===== src/rtl/ex_mem_stage_if.sv =====
// EX->MEM handshake bundle: upstream accept side, downstream deliver side, and flush.
// The branch fields exist only when EX_MEM_BRANCH_EN is defined.
interface ex_mem_stage_if #(
    parameter int DATA_W = 32,
    parameter int REG_AW = 5
);
    logic              in_valid;
    logic              in_ready;
    logic [DATA_W-1:0] alu_out;
    logic              zero;
    logic [DATA_W-1:0] store_data;
    logic [REG_AW-1:0] rd;
    logic              reg_write;
    logic              mem_read;
    logic              mem_write;
    logic              flush;
    logic              out_valid;
    logic              out_ready;
    logic [DATA_W-1:0] m_alu_result;
    logic              m_zero;
    logic [DATA_W-1:0] m_store_data;
    logic [REG_AW-1:0] m_rd;
    logic              m_reg_write;
    logic              m_mem_read;
    logic              m_mem_write;
`ifdef EX_MEM_BRANCH_EN
    logic              branch;
    logic              m_branch_taken;
`endif

    // stage side
    modport slave (
        input  in_valid, alu_out, zero, store_data, rd, reg_write, mem_read, mem_write,
        input  flush, out_ready,
`ifdef EX_MEM_BRANCH_EN
        input  branch,
        output m_branch_taken,
`endif
        output in_ready, out_valid, m_alu_result, m_zero, m_store_data, m_rd,
        output m_reg_write, m_mem_read, m_mem_write
    );

    // environment side (EX producer + MEM consumer)
    modport master (
        output in_valid, alu_out, zero, store_data, rd, reg_write, mem_read, mem_write,
        output flush, out_ready,
`ifdef EX_MEM_BRANCH_EN
        output branch,
        input  m_branch_taken,
`endif
        input  in_ready, out_valid, m_alu_result, m_zero, m_store_data, m_rd,
        input  m_reg_write, m_mem_read, m_mem_write
    );
endinterface


===== src/rtl/ex_mem_stage.sv =====
// EX->MEM pipeline register with a 2-entry skid buffer so in_ready depends only on state.
// Optional branch-taken tracking is enabled by defining EX_MEM_BRANCH_EN.
module ex_mem_stage #(
    parameter int DATA_W = 32,
    parameter int REG_AW = 5
) (
    input  logic          clk,
    input  logic          rst,
    ex_mem_stage_if.slave ex_io
);
    typedef struct packed {
        logic [DATA_W-1:0] alu;
        logic              zero;
        logic [DATA_W-1:0] sdata;
        logic [REG_AW-1:0] rd;
        logic              reg_write;
        logic              mem_read;
        logic              mem_write;
`ifdef EX_MEM_BRANCH_EN
        logic              branch;
`endif
    } payload_t;

    typedef enum logic [1:0] {EMPTY, HOLD, FULL} state_t;

    state_t   state_q, state_d;
    payload_t main_q, main_d;
    payload_t skid_q, skid_d;
    payload_t in_pl;
    logic     accept, deliver, out_valid;

    always_comb begin
        in_pl           = '0;
        in_pl.alu       = ex_io.alu_out;
        in_pl.zero      = ex_io.zero;
        in_pl.sdata     = ex_io.store_data;
        in_pl.rd        = ex_io.rd;
        in_pl.reg_write = ex_io.reg_write;
        in_pl.mem_read  = ex_io.mem_read;
        in_pl.mem_write = ex_io.mem_write;
`ifdef EX_MEM_BRANCH_EN
        in_pl.branch    = ex_io.branch;
`endif
    end

    assign out_valid = (state_q != EMPTY);
    assign accept    = ex_io.in_valid & (state_q != FULL);
    assign deliver   = out_valid & ex_io.out_ready;

    always_comb begin
        state_d = state_q;
        main_d  = main_q;
        skid_d  = skid_q;
        unique case (state_q)
            EMPTY: if (accept) begin
                state_d = HOLD;
                main_d  = in_pl;
            end
            HOLD: begin
                if (accept && deliver) begin
                    main_d = in_pl;
                end else if (accept) begin
                    state_d = FULL;
                    skid_d  = in_pl;
                end else if (deliver) begin
                    state_d = EMPTY;
                end
            end
            FULL: if (deliver) begin
                state_d = HOLD;
                main_d  = skid_q;
            end
            default: state_d = EMPTY;
        endcase
        // Flush only kills validity; stale data is masked by out_valid gating.
        if (ex_io.flush) state_d = EMPTY;
    end

    always_ff @(posedge clk) begin
        if (rst) begin
            state_q <= EMPTY;
            main_q  <= '0;
            skid_q  <= '0;
        end else begin
            state_q <= state_d;
            main_q  <= main_d;
            skid_q  <= skid_d;
        end
    end

    assign ex_io.in_ready     = (state_q != FULL);
    assign ex_io.out_valid    = out_valid;
    assign ex_io.m_alu_result = main_q.alu;
    assign ex_io.m_zero       = main_q.zero;
    assign ex_io.m_store_data = main_q.sdata;
    assign ex_io.m_rd         = main_q.rd;
    assign ex_io.m_reg_write  = out_valid & main_q.reg_write;
    assign ex_io.m_mem_read   = out_valid & main_q.mem_read;
    assign ex_io.m_mem_write  = out_valid & main_q.mem_write;
`ifdef EX_MEM_BRANCH_EN
    assign ex_io.m_branch_taken = out_valid & main_q.branch & main_q.zero;
`endif
endmodule


===== src/flat_wrapper.sv =====
// flat-port wrapper written by rule: the top's interface ports become plain ports
module ex_mem_stage_flat 
#(
    parameter int DATA_W = 32,
    parameter int REG_AW = 5
)
  (clk, rst, ex_io_in_valid, ex_io_alu_out, ex_io_zero, ex_io_store_data, ex_io_rd, ex_io_reg_write, ex_io_mem_read, ex_io_mem_write, ex_io_flush, ex_io_out_ready, ex_io_in_ready, ex_io_out_valid, ex_io_m_alu_result, ex_io_m_zero, ex_io_m_store_data, ex_io_m_rd, ex_io_m_reg_write, ex_io_m_mem_read, ex_io_m_mem_write);
  ex_mem_stage_if #(.DATA_W(DATA_W), .REG_AW(REG_AW)) ex_io_i ();
  input  logic clk;
  input  logic rst;
  input wire logic [$bits(ex_io_i.in_valid)-1:0] ex_io_in_valid;
  input wire logic [$bits(ex_io_i.alu_out)-1:0] ex_io_alu_out;
  input wire logic [$bits(ex_io_i.zero)-1:0] ex_io_zero;
  input wire logic [$bits(ex_io_i.store_data)-1:0] ex_io_store_data;
  input wire logic [$bits(ex_io_i.rd)-1:0] ex_io_rd;
  input wire logic [$bits(ex_io_i.reg_write)-1:0] ex_io_reg_write;
  input wire logic [$bits(ex_io_i.mem_read)-1:0] ex_io_mem_read;
  input wire logic [$bits(ex_io_i.mem_write)-1:0] ex_io_mem_write;
  input wire logic [$bits(ex_io_i.flush)-1:0] ex_io_flush;
  input wire logic [$bits(ex_io_i.out_ready)-1:0] ex_io_out_ready;
  output wire logic [$bits(ex_io_i.in_ready)-1:0] ex_io_in_ready;
  output wire logic [$bits(ex_io_i.out_valid)-1:0] ex_io_out_valid;
  output wire logic [$bits(ex_io_i.m_alu_result)-1:0] ex_io_m_alu_result;
  output wire logic [$bits(ex_io_i.m_zero)-1:0] ex_io_m_zero;
  output wire logic [$bits(ex_io_i.m_store_data)-1:0] ex_io_m_store_data;
  output wire logic [$bits(ex_io_i.m_rd)-1:0] ex_io_m_rd;
  output wire logic [$bits(ex_io_i.m_reg_write)-1:0] ex_io_m_reg_write;
  output wire logic [$bits(ex_io_i.m_mem_read)-1:0] ex_io_m_mem_read;
  output wire logic [$bits(ex_io_i.m_mem_write)-1:0] ex_io_m_mem_write;
  assign ex_io_i.in_valid = ex_io_in_valid;
  assign ex_io_i.alu_out = ex_io_alu_out;
  assign ex_io_i.zero = ex_io_zero;
  assign ex_io_i.store_data = ex_io_store_data;
  assign ex_io_i.rd = ex_io_rd;
  assign ex_io_i.reg_write = ex_io_reg_write;
  assign ex_io_i.mem_read = ex_io_mem_read;
  assign ex_io_i.mem_write = ex_io_mem_write;
  assign ex_io_i.flush = ex_io_flush;
  assign ex_io_i.out_ready = ex_io_out_ready;
  assign ex_io_in_ready = ex_io_i.in_ready;
  assign ex_io_out_valid = ex_io_i.out_valid;
  assign ex_io_m_alu_result = ex_io_i.m_alu_result;
  assign ex_io_m_zero = ex_io_i.m_zero;
  assign ex_io_m_store_data = ex_io_i.m_store_data;
  assign ex_io_m_rd = ex_io_i.m_rd;
  assign ex_io_m_reg_write = ex_io_i.m_reg_write;
  assign ex_io_m_mem_read = ex_io_i.m_mem_read;
  assign ex_io_m_mem_write = ex_io_i.m_mem_write;
  ex_mem_stage #(.DATA_W(DATA_W), .REG_AW(REG_AW)) u_core (.clk(clk), .rst(rst), .ex_io(ex_io_i));
endmodule

===== config.mk =====
export PLATFORM = ihp-sg13g2
export DESIGN_NAME = ex_mem_stage_flat
export DESIGN_NICKNAME = d
export VERILOG_FILES = /design/src/rtl/ex_mem_stage_if.sv /design/src/rtl/ex_mem_stage.sv /design/src/flat_wrapper.sv
export SDC_FILE = /design/constraint.sdc
export NUM_CORES = 1
export LEC_CHECK = 0
export BUFFER_PORTS_ARGS = -buffer_cell sg13g2_buf_2
export CORE_MARGIN = 20
export CORE_UTILIZATION = 35
export DETAILED_ROUTE_END_ITERATION = 6
export HOLD_SLACK_MARGIN = 0.12
export PLACE_DENSITY_LB_ADDON = 0.12
export SLEW_MARGIN = 20
export SYNTH_ARGS = -nofsm -noshare
export SYNTH_HDL_FRONTEND = slang
export SYNTH_SLANG_ARGS = --single-unit

===== constraint.sdc =====
create_clock -name clk -period 0.99 [get_ports clk]
set_clock_uncertainty 0.05 [all_clocks]
set_input_delay 0.1485 -clock clk [delete_from_list [all_inputs] [get_ports clk]]
set_output_delay 0.1485 -clock clk [all_outputs]
set_load 0.005 [all_outputs]

* Word level (Yosys, flattened, before mapping) *
Cells that the tools add are included.

cells by class
  eq/ne operators = 8
  muxes and demuxes = 10
  bitwise operators = 6
  reductions and logical operators = 8

operators with widths
  kind                count
  $mux 73             3
  $pmux 73 s3         1
  $mux 2              5
  $reduce_and 4->1    2
  $ne 2x1->1 const B  3
  $pmux 2 s3          1
  $and 1x1->1         5
  $ne 2x2->1 const B  2
  $ne 3x1->1 const B  1
  $reduce_and 3->1    1
  $reduce_bool 3->1   1
  $eq 2x1->1 const B  1
  $eq 2x2->1 const B  1
  $logic_not 2->1     1
  $reduce_bool 2->1   1
  $reduce_or 2->1     1
  $logic_and 1x1->1   1
  $not 1->1           1

storage, ports and cells
  register bits after elaboration = 148
  output and inout bits = 75

* Longest topological paths before layout *
Gate-level depths: netlist of run 1.

  word-level depth = 6
  gate-level depth with buffers = 8

* Least setup slack after synthesis of run 1 *
OpenSTA, ideal clock, no wires.

  path kind = reg-to-reg
  start = register u_core.state_q[1]
  end = register u_core.main_q (netlist bit u_core.ex_io.m_alu_result[30])
  data arrival time = 846 ps
  required time = 812 ps
  path slack = -34 ps
  stages on the path, launching flop included = 8
  path buffers = 3
  cells stage by stage = dfrbpq_1 buf_16 nand2b_2 o21ai_1 buf_8 buf_16 nor2_2 nor3_2

between the ends
  cells in the longest elaborated chain, start to end = 5
  elaborated cells on any way between the ends = 14

RTL lines
  element                                                 RTL line                                text
  from (decl)                                             ex_mem_stage.sv:26                      state_t state_q, state_d;
  from (signal assigned)                                  ex_mem_stage.sv:85                      state_q <= state_d;
  $ne 2x2->1 / $reduce_bool 2->1 (equally long branches)  ex_mem_stage.sv:47, ex_mem_stage.sv:46
  $and 1x1->1, on equally long branches                   ex_mem_stage.sv:47, ex_mem_stage.sv:48
  $logic_and 1x1->1                                       ex_mem_stage.sv:60                      if (accept && deliver) begin
  $ne 2x1->1 (no line)                                    -
  $reduce_and 4->1 (no line)                              -
  to (signal assigned)                                    ex_mem_stage.sv:86                      main_q <= main_d;
  to (decl)                                               ex_mem_stage.sv:27                      payload_t main_q, main_d;

Parallel ways exist; a longest one is shown, timed or not.
A chain may end at the register's enable or synchronous reset.

* Worst setup path in the final report of run 1 *
  start = register u_core.state_q[1]
  end = output ex_io_out_valid

between the ends
  cells in the longest elaborated chain, start to end = 1

RTL lines
  element            RTL line            text
  $reduce_bool 2->1  ex_mem_stage.sv:46  assign out_valid = (state_q != EMPTY);
  to (decl)          flat_wrapper.sv:22  output wire logic [$bits(ex_io_i.out_valid)-1:0] ex_io_out_valid;

No other way between the ends.

==> results by group, run 1 <==
Clocking
  • CTS tree: built
  • Root Buffer: buf_8
  • Clk sinks: approximately 150
  • Clock Path Buffers: 3
  • H-tree levels: 5
  • Clock Latency Late Sink: between 0.3 and 0.4 ns
  • Clk pin slew, worst setup/hold paths: 0.03 ns
  • Num CTS Buffers: between 40 and 50

Finish
  • Final instance area: ~21,000 um^2
  • Layout fillers: 2,373
  • Finished Layout Cells: between 1,000 and 1,500
  • Share of cells above drive strength 1: 0.4134
  • Area Growth Syn to Fin: 42.06%
  • Antenna diode count: 0
  • Util after Layout: 0.5056
  • Final #Nets: about 1,300

Pwr
  • Power Density: just over 800 nW/um^2
  • Sequential share of power: 0.496
  • Clock group share of total power: 0.407
  • Net load switching power: roughly 3 mW
  • Sw Share: 0.1746
  • Total power of the final layout: approximately 17 mW
  • Leak: 1489 nW
  • Internal Power: 14.21 mW
  • Combinational power share: 0.097
  • Worst vdd ir: 0.01357 V

Timing
  • Final Hold Viols: 0
  • Worst slew margin: 0.9057
  • Worst setup margin: -0.1927 ns
  • Max-fanout violation count: 1
  • Hold WS: roughly 0.16 ns
  • Worst-Margin Slew: 0.2364 ns
  • Final setup fails: roughly 150
  • RSZ-0062 raised after global routing: true
  • Final max-slew violation count: 0
  • Upper clock frequency limit: between 0.8 and 0.9 GHz
  • Min Tclk post-route: roughly 1.2 ns
  • Fin crit share: 1.195
  • Setup TNS: -17.68 ns

Yosys
  • Synth Cell Area: around 15,000 um^2
  • Post-synth top area share: 0.4835
  • Synthesized instance count: 816
  • Yosys top cell by area: dfrbpq_1
  • Synth warn: 1
  • Post-synthesis sequential area ratio: 0.4835
  • Mean post-synth cell area: 18.38 um^2
  • Synthesis-stage register bit count: about 150
  • Synth cell types: 23
  • Synth area leaders: dfrbpq_1 48%, nor2_2 8.6%, mux2_1 7.7%, nor3_2 7.6%, nand2_1 7.3%

Routing
  • Via count: 6,159
  • First-pass DRT Iterations: 4
  • Metal4 WL: between 60 and 70 um
  • DR WL/cell: roughly 24 um
  • DR WL Metal3: ~14,000 um
  • Detail-routed via count per cell: about 5
  • DRT iter0 DRCs: about 190
  • Metal2 WL: approximately 16,000 um
  • WL final: about 30,000 um
  • Antenna-violating nets left: 0
  • DRC Markers: 0

Hold path
  • Hold Crit Class: in -> reg

Worst setup path
  • Startpoint class of the critical path: flop
  • Arrival @ worst endpoint: 0.98 ns
  • Crit-path max FO: 6
  • Kind of critical path: reg -> out
  • Crit. End Element: primary output
  • Req. time, crit path: around 0.8 ns

Place
  • Setup WS pre-CTS: -0.1856 ns
  • Placed cells: 1,104
  • Post-DP HPWL: around 23,000 um
  • Placement Cell Area: roughly 17,000 um^2
  • GPL Wtd Cong: just over 0.5
  • PortBufs: approximately 150

Floorplanning
  • DIE AREA: a little over 60,000 um^2
  • Die Y: about 250 um
  • Number of tapcells: 0
  • Count of boundary I/O pins: about 150
  • Row count: 54
  • Core area: between 40,000 and 50,000 um^2
  • Initial core utilization: 0.3559
  • Die X: around 250 um

Global route
  • Initial antenna violation count: 0
  • GRT Util Overall: 0.06574
  • Number of global-route vias before repair: 6,898
  • Gr ovfl total: 0
  • First-pass GRT wire length: roughly 46,000 um
  • Largest net degree at the start of global routing: 17

Run
  • Max Cap Violations: 0

Status
  • Failing checks: fanout limit, setup timing
  • Status: finished, violations left
==> worst max-delay path, cell delays in order (launching register included) <==
cell,delay [ns]
dfrbpq_2,0.20
buf_1,0.08
nor2_2,0.06
buf_1,0.10
buf_8,0.08
inv_4,0.02
buf_8,0.07
==> layer usage <==
layer   track usage  vias to the layer above  part of all wire
Metal1            -                     3472                 -
Metal3       0.1111                       14              0.46
Metal2       0.1564                     2673              0.54
Metal5            0                        -                 0
Metal4            0                        0            0.0023
==> what timing repair did <==
item                                    4_1_cts  5_1_grt
hold endpoints to repair                    148        0
setup buffers                                18        6
hold buffers                                 77        0
endpoints found under the setup margin      146      150
resized for setup                            73       13
pin swaps                                    29        2
==> power by group through the flow <==
stage | Combinational (mW) | Clock [mW] | Sequential (mW)
2_1_floorplan | 0.927 | 0 | 8.56
3_3_place_gp | 1.35 | 0 | 8.60
3_5_place_dp | 1.36 | 0 | 8.60
4_1_cts | 1.68 | 7.15 | 8.54
5_1_grt | 1.82 | 7.43 | 8.56
6_report | 1.67 | 7.01 | 8.54
==> sequential cells by signal, indices dropped and copies added (netlist names) <==
register / count
u_core.ex_io.m_alu_result: 32
u_core.ex_io.m_rd: 5
u_core.ex_io.m_store_data: 32
u_core.ex_io.m_zero: 1
u_core.main_q: 3
u_core.skid_q: 73
u_core.state_q: 2
==> path summary, 6_finish.rpt <==
kind / from / end / slack (ns) / depth (start not counted)
worst max-delay path: u_core.state_q[1]$_SDFFE_PP0P_ / ex_io_out_valid / -0.19 / 6
worst min-delay path: ex_io_out_ready / u_core.skid_q[69]$_SDFFE_PP0P_ / 0.16 / 6
worst max register to register: u_core.state_q[0]$_SDFFE_PP0P_ / u_core.ex_io.m_store_data[13]$_SDFFE_PP0P_ / -0.17 / 9
worst min register to register: u_core.skid_q[54]$_SDFFE_PP0P_ / u_core.skid_q[54]$_SDFFE_PP0P_ / 0.24 / 2
==> cell families (layout without fill, tap and decap cells) <==
group / count (synthesis) / in the layout / share of synthesized area
AND/OR/NAND/NOR: 383 / 383 / 0.2593
buffers and inverters: 132 / 434 / 0.1194
multiplexers: 73 / 73 / 0.08941
other: 1 / 148 / 0.0004840
AO/OA/AOI/OAI: 79 / 79 / 0.04791
flip-flops: 148 / 148 / 0.4835
==> cell usage in the layout, fill, tap and decap left out, drive strengths merged <==
cell type	count
tiehi	148
mux2	73
dfrbpq	148
o21ai	2
or3	1
nor2b	6
nor2	148
nand2	150
nand3b	1
buf	343
a21oi	76
nand2b	3
nor3	74
a22oi	1
inv	14
dlygate4sd3	77
==> Yosys cell counts <==
master / number
buf_1: 83
buf_16: 9
nand2b_2: 2
or3_1: 1
tiehi: 1
buf_4: 13
nand3b_1: 1
dlygate4sd2_1: 1
nor2_2: 118
buf_8: 24
nor3_2: 70
nor2_1: 30
dfrbpq_1: 148
nor3_1: 4
inv_1: 2
mux2_2: 9
nand2b_1: 1
a22oi_1: 1
mux2_1: 64
a21oi_1: 76
nor2b_1: 6
o21ai_1: 2
nand2_1: 150
==> layout make-up <==
| class | instances | area, um^2 | share of cell area |
|---|---|---|---|
| Inverter | 2 | 16.33 | 0.0007665 |
| Tie cell | 148 | 1074 | 0.05042 |
| Timing Repair Buffer | 371 | 5380 | 0.2525 |
| Clock inverter | 12 | 65.32 | 0.003066 |
| Clock buffer | 49 | 1504 | 0.07061 |
| Multi-Input combinational cell | 535 | 6009 | 0.2821 |
| Sequential cell | 148 | 7254 | 0.3405 |
Power figures use the tool's default switching activity.
==> inputs of run 2 (changes only) <==
CORE_UTILIZATION = 52   (was 35)
CTS_CLUSTER_SIZE = 7   (was not set)
REMOVE_ABC_BUFFERS = 1   (was not set)
==> results by group, run 2 (synthesis results as in run 1) <==
Status
  • Status: finished, violations left (unchanged)
  • Failing checks: fanout limit, setup timing (unchanged)

Finish
  • Biggest register: u_core.skid_q (unchanged)
  • Util after Layout: 0.7798 (was 0.5056)
  • Final instance area: 21,980 um^2 (was 21,300 um^2)
  • Final #Nets: 1,333 (unchanged)
  • Area Growth Syn to Fin: 46.55% (was 42.06%)
  • Commonest non-fill, non-tap cell in the layout: buf_2 (unchanged)
  • Max reg flops: 73 (unchanged)
  • Antenna diode count: 0 (unchanged)
  • Most frequent cells in the layout: 177 x buf_2, 148 x tiehi, 146 x dfrbpq_1 (was 171 x buf_2, 149 x nand2_1, 148 x tiehi)
  • Share of cells above drive strength 1: 0.4957 (was 0.4134)

Place
  • GPL Wtd Cong: 0.5635 (was 0.5134)
  • PortBufs: 152 (unchanged)
  • Placement Cell Area: 17,150 um^2 (was 17,480 um^2)
  • Post-DP HPWL: 21,740 um (was 22,810 um)

Run
  • Max Cap Violations: 0 (unchanged)

Global route
  • Initial antenna violation count: 0 (unchanged)
  • Number of global-route vias before repair: 7,003 (was 6,898)
  • First-pass GRT wire length: 48,480 um (was 46,270 um)
  • Gr ovfl total: 0 (unchanged)
  • Largest net degree at the start of global routing: 17 (unchanged)
  • GRT Util Overall: 0.09527 (was 0.06574)

Clocking
  • Clock Path Buffers: 3 (unchanged)
  • Clock Latency Late Sink: 0.37 ns (about the same)
  • CTS tree: built (unchanged)
  • Clk pin slew, worst setup/hold paths: 0.03 ns (about the same)
  • Num CTS Buffers: 49 (unchanged)
  • Clk sinks: 148 (unchanged)
  • H-tree levels: 5 (unchanged)
  • Root Buffer: buf_8 (unchanged)

Worst setup path
  • Req. time, crit path: 0.79 ns (about the same)
  • Peak per-stage delay on the critical path: 0.22 ns (was 0.20 ns)
  • Worst Reg-to-Reg Cells: 8 (was 9)
  • Arrival @ worst endpoint: 0.97 ns (was 0.98 ns)
  • WP buf/inv: 3 (was 5)
  • Setup slack, reg-to-reg: -0.15 ns (was -0.17 ns)
  • Startpoint class of the critical path: flop (unchanged)
  • Instance count on the critical path: 4 (was 6)
  • CP top delay family: buffers and inverters (unchanged)
  • Crit. End Element: primary output (unchanged)
  • Worst reg2reg path startpoint: u_core.state_q[1]$_SDFFE_PP0P_ (was u_core.state_q[0]$_SDFFE_PP0P_)
  • Crit-path max FO: 5 (was 6)
  • Top cell by count, worst path: buf_8
  • Critical path, cell by cell: nand2b_1 > buf_8 > buf_16 > buf_8 (was buf_1 > nor2_2 > buf_1 > buf_8 > inv_4 > buf_8)
  • CP max-delay cell: dfrbpq_2 (unchanged)
  • Setup crit start: u_core.state_q[1]$_SDFFE_PP0P_ (unchanged)
  • Last element of the critical path: ex_io_in_ready (was ex_io_out_valid)
  • Kind of critical path: reg -> out (unchanged)
  • FF-to-FF End: u_core.ex_io.m_store_data[31]$_SDFFE_PP0P_ (was u_core.ex_io.m_store_data[13]$_SDFFE_PP0P_)

Timing
  • Fin crit share: 1.176 (was 1.195)
  • Max-fanout violation count: 1 (unchanged)
  • Final Hold Viols: 0 (unchanged)
  • Worst-Margin Slew: 0.2589 ns (was 0.2364 ns)
  • Upper clock frequency limit: 0.8593 GHz (was 0.8455 GHz)
  • Hold WS: 0.2378 ns (was 0.1593 ns)
  • Min Tclk post-route: 1.164 ns (was 1.183 ns)
  • Worst setup margin: -0.1737 ns (was -0.1927 ns)
  • Final setup fails: 151 (was 148)
  • Worst slew margin: 0.8967 (was 0.9057)
  • Final max-slew violation count: 0 (unchanged)
  • RSZ-0062 raised after global routing: true (unchanged)

Floorplanning
  • Die X: 209.8 um (was 247.0 um)
  • Number of tapcells: 0 (unchanged)
  • Die Y: 209.8 um (was 247.0 um)
  • DIE AREA: 44,020 um^2 (was 61,000 um^2)
  • Core area: 28,180 um^2 (was 42,130 um^2)
  • Count of boundary I/O pins: 153 (unchanged)
  • Initial core utilization: 0.5321 (was 0.3559)
  • Row count: 44 (was 54)

Pwr
  • Total power of the final layout: 17.32 mW (was 17.22 mW)
  • Power Density: 788.2 nW/um^2 (was 808.1 nW/um^2)
  • Worst vdd ir: 0.03662 V (was 0.01357 V)
  • Leak: 623.0 nW (was 1489 nW)

Routing
  • Antenna-violating nets left: 0 (unchanged)
  • Metal2 WL: 17,920 um (was 16,350 um)
  • WL final: 31,490 um (was 30,120 um)
  • First-pass DRT Iterations: 4 (unchanged)
  • Metal4 WL: 331 um (was 68 um)
  • DR WL Metal3: 13,240 um (was 13,710 um)
  • DRC Markers: 0 (unchanged)
  • Detail-routed via count per cell: 5.074 (was 4.869)
  • DR WL/cell: 24.89 um (was 23.81 um)
  • DRT iter0 DRCs: 244 (was 189)
  • Via count: 6,418 (was 6,159)

Hold path
  • Hold depth: 6 (unchanged)
  • Hold Crit Class: in -> reg (unchanged)
  • Hold_sp: ex_io_out_ready (unchanged)
run 2: changes by cell type in the layout (fill, tap and decap cells not counted), moves of 3 or more:
cell / before / now
a21oi_2: 0 / 52
buf_8: 82 / 70
nand2_1: 149 / 96
nand2_2: 1 / 54
buf_2: 171 / 177
a21oi_1: 76 / 24
buf_16: 36 / 47
buf_4: 16 / 13
run 2: metal layers:
metal   global-route usage  vias to the layer above  part of all wire
Metal1                   -                     3467                 -
Metal2              0.2451                     2896              0.57
Metal3              0.1460                       55              0.42
Metal4            0.001206                        0             0.011
Metal5                   0                        -                 0
run 2: timing repair:
item,4_1_cts,5_1_grt
gates resized for setup,188,48
pin swaps,50,38
endpoints found under the setup margin,151,151
setup buffers,24,3
hold buffers,77,0
endpoints found under the hold margin,148,0
run 2: worst min path at each step:
stage,endpoint
floorplan,u_core.skid_q[0]$_SDFFE_PP0P_
global placement,u_core.skid_q[71]$_SDFFE_PP0P_
detailed placement,u_core.skid_q[27]$_SDFFE_PP0P_
CTS,u_core.state_q[0]$_SDFFE_PP0P_
global route,u_core.state_q[0]$_SDFFE_PP0P_
finish,u_core.state_q[0]$_SDFFE_PP0P_
run 2: per-stage QoR:
stage	std cells	setup slack, ns	setup TNS [ns]
3_3_place_gp	1100	-0.1251	-12.42
5_1_grt	1265	-0.2262	-24.13
4_1_cts	1262	-0.1655	-11.55
6_report	1265	-0.1737	-15.44
2_1_floorplan	833	-2.764	-286.62
3_5_place_dp	1102	-0.4080	-20.19
run 2: worst min-delay path: cells and delay by family:
kind / cells / cell delay, ns
AND/OR/NAND/NOR: 2 / 0.16
AO/OA/AOI/OAI: 2 / 0.16
buffers and inverters: 2 / 0.17
run 2: report_power, final:
part           internal, mW  switching, mW  total [mW]
Combinational          1.01          0.773        1.78
Sequential             8.42          0.115        8.54
Clock                  4.83           2.18        7.00
run 2: cell type report:
type	instances	area (um^2)
sequential	148	7254
multi-input combinational	535	6474
fill	1080	6205
timing repair buffer	371	5592
clock buffer	49	1504
tie	148	1074
clock inverter	12	65.32
inverter	2	12.70
==> inputs of run 3 (changes only) <==
==> constraint.sdc (replaced) <==
create_clock -name clk -period 0.99 [get_ports clk]
set_clock_uncertainty 0.05 [all_clocks]
set_input_delay 0.198 -clock clk [delete_from_list [all_inputs] [get_ports clk]]
set_output_delay 0.198 -clock clk [all_outputs]
set_load 0.005 [all_outputs]
==> results by group, run 3 (synthesis results as in run 1) <==
Status
  • Status: finished, violations left (unchanged)
  • Failing checks: fanout limit, setup timing (unchanged)

Finish
  • Finished Layout Cells: 1,264 (was 1,265)
  • Antenna diode count: 0 (unchanged)
  • Final #Nets: 1,332 (was 1,333)
  • Final instance area: 22,840 um^2 (was 21,980 um^2)
  • Area Growth Syn to Fin: 52.31% (was 46.55%)
  • Biggest register: u_core.skid_q (unchanged)
  • Util after Layout: 0.8105 (was 0.7798)
  • Commonest non-fill, non-tap cell in the layout: buf_2 (unchanged)
  • Most frequent cells in the layout: 169 x buf_2, 148 x tiehi, 146 x dfrbpq_1 (was 177 x buf_2, 148 x tiehi, 146 x dfrbpq_1)
  • Share of cells above drive strength 1: 0.5593 (was 0.4957)
  • Max reg flops: 73 (unchanged)

Clocking
  • Clk pin slew, worst setup/hold paths: 0.03 ns (about the same)
  • Num CTS Buffers: 49 (unchanged)
  • Root Buffer: buf_8 (unchanged)
  • Clock Path Buffers: 3 (unchanged)
  • Clock Latency Late Sink: 0.37 ns (about the same)
  • H-tree levels: 5 (unchanged)
  • CTS tree: built (unchanged)
  • Clk sinks: 148 (unchanged)

Routing
  • DRC Markers: 0 (unchanged)
  • First-pass DRT Iterations: 4 (unchanged)
  • Detail-routed via count per cell: 5.248 (was 5.074)
  • Metal2 WL: 19,190 um (was 17,920 um)
  • WL final: 33,390 um (was 31,490 um)
  • Via count: 6,633 (was 6,418)
  • Metal4 WL: 609 um (was 331 um)
  • DR WL/cell: 26.41 um (was 24.89 um)
  • Uppermost layer routed: Metal4 (unchanged)
  • Antenna-violating nets left: 0 (unchanged)
  • DR WL Metal3: 13,590 um (was 13,240 um)
  • DRT iter0 DRCs: 271 (was 244)

Timing
  • Worst-Margin Slew: 0.2499 ns (was 0.2589 ns)
  • Max-fanout violation count: 1 (unchanged)
  • Hold WS: 0.2472 ns (was 0.2378 ns)
  • Worst setup margin: -0.2477 ns (was -0.1737 ns)
  • Upper clock frequency limit: 0.8080 GHz (was 0.8593 GHz)
  • Final Hold Viols: 0 (unchanged)
  • Min Tclk post-route: 1.238 ns (was 1.164 ns)
  • Worst slew margin: 0.9003 (was 0.8967)
  • Final setup fails: 151 (unchanged)
  • Final max-slew violation count: 0 (unchanged)
  • Fin crit share: 1.250 (was 1.176)
  • RSZ-0062 raised after global routing: true (unchanged)
  • Setup TNS: -25.02 ns (was -15.44 ns)

Pwr
  • Worst vdd ir: 0.006148 V (was 0.03662 V)
  • Total power of the final layout: 17.44 mW (was 17.32 mW)
  • Leak: 598.7 nW (was 623.0 nW)
  • Power Density: 763.5 nW/um^2 (was 788.2 nW/um^2)

Worst setup path
  • CP max-delay cell: dfrbpq_2 (unchanged)
  • Crit-path max FO: 8 (was 5)
  • Critical path, cell by cell: buf_2 > buf_1 > nand3b_1 > o21ai_1 > buf_2 > buf_16 > buf_16 > nor2_2 > nor3_2 (was nand2b_1 > buf_8 > buf_16 > buf_8)
  • WP buf/inv: 5 (was 3)
  • CP top delay family: buffers and inverters (unchanged)
  • Arrival @ worst endpoint: 1.42 ns (was 0.97 ns)
  • Setup crit start: u_core.state_q[0]$_SDFFE_PP0P_ (was u_core.state_q[1]$_SDFFE_PP0P_)
  • Startpoint class of the critical path: flop (unchanged)
  • Worst reg2reg path startpoint: u_core.state_q[0]$_SDFFE_PP0P_ (was u_core.state_q[1]$_SDFFE_PP0P_)
  • Peak per-stage delay on the critical path: 0.20 ns (was 0.22 ns)
  • Req. time, crit path: 1.18 ns (was 0.79 ns)
  • Crit. End Element: flop (was primary output)
  • Kind of critical path: reg -> reg (was reg -> out)

Floorplanning
  • Number of tapcells: 0 (unchanged)
  • Row count: 44 (unchanged)
  • Core area: 28,180 um^2 (unchanged)
  • Die X: 209.8 um (unchanged)
  • Initial core utilization: 0.5321 (unchanged)
  • Count of boundary I/O pins: 153 (unchanged)
  • DIE AREA: 44,020 um^2 (unchanged)
  • Die Y: 209.8 um (unchanged)

Place
  • Placed cells: 1,102 (unchanged)
  • Setup WS pre-CTS: -0.3728 ns (was -0.4080 ns)
  • GPL Wtd Cong: 0.5677 (was 0.5635)
  • Placement Cell Area: 17,210 um^2 (was 17,150 um^2)
  • PortBufs: 152 (unchanged)
  • Post-DP HPWL: 21,390 um (was 21,740 um)

Run
  • Max Cap Violations: 0 (unchanged)

Hold path
  • Hold Crit Class: reg -> reg (was in -> reg)
  • Hold_sp: u_core.ex_io.m_store_data[15]$_SDFFE_PP0P_ (was ex_io_out_ready)

Global route
  • GRT Util Overall: 0.09448 (was 0.09527)
  • First-pass GRT wire length: 48,380 um (was 48,480 um)
  • Largest net degree at the start of global routing: 17 (unchanged)
  • Initial antenna violation count: 0 (unchanged)
  • Number of global-route vias before repair: 7,063 (was 7,003)
  • Gr ovfl total: 0 (unchanged)
## run 3: final cells by class
type,instances,area (um^2)
Sequential cell,148,7254
Timing Repair Buffer,370,6111
Tie cell,148,1074
Inverter,2,12.70
Fill cell,969,5342
Clock buffer,49,1504
Clock inverter,12,65.32
Multi-Input combinational cell,535,6819
## run 3: worst reg2reg max path: cells and delay by family, from the launching register on
family	cells	stage delay (ns)
buf+inv	5	0.50
compound gates	1	0.12
flops	1	0.20
simple gates	3	0.22
## run 3: report_power, final
part	switching, mW	internal [mW]	total, mW
Clock	2.16	4.82	6.99
Combinational	0.829	1.08	1.91
Sequential	0.115	8.42	8.54
## run 3: final timing paths
kind / end / slack (ns) / depth (start not counted)
max: u_core.ex_io.m_store_data[29]$_SDFFE_PP0P_ / -0.25 / 9
min: u_core.ex_io.m_store_data[15]$_SDFFE_PP0P_ / 0.25 / 2
min reg2reg: u_core.ex_io.m_store_data[15]$_SDFFE_PP0P_ / 0.25 / 2
max reg2reg: u_core.ex_io.m_store_data[29]$_SDFFE_PP0P_ / -0.25 / 9
## run 3: routing by layer
layer | track usage | vias up
Metal5 | 0 | -
Metal4 | 0.001206 | 0
Metal3 | 0.1441 | 111
Metal2 | 0.2439 | 3046
Metal1 | - | 3476
## run 3: what timing repair did
action                                 in CTS  in global routing
hold buffers                               77                  0
endpoints found under the hold margin     146                  0
setup buffers                              24                  8
setup endpoints to repair                 151                152
resized for setup                         183                162
pin swaps                                  64                158
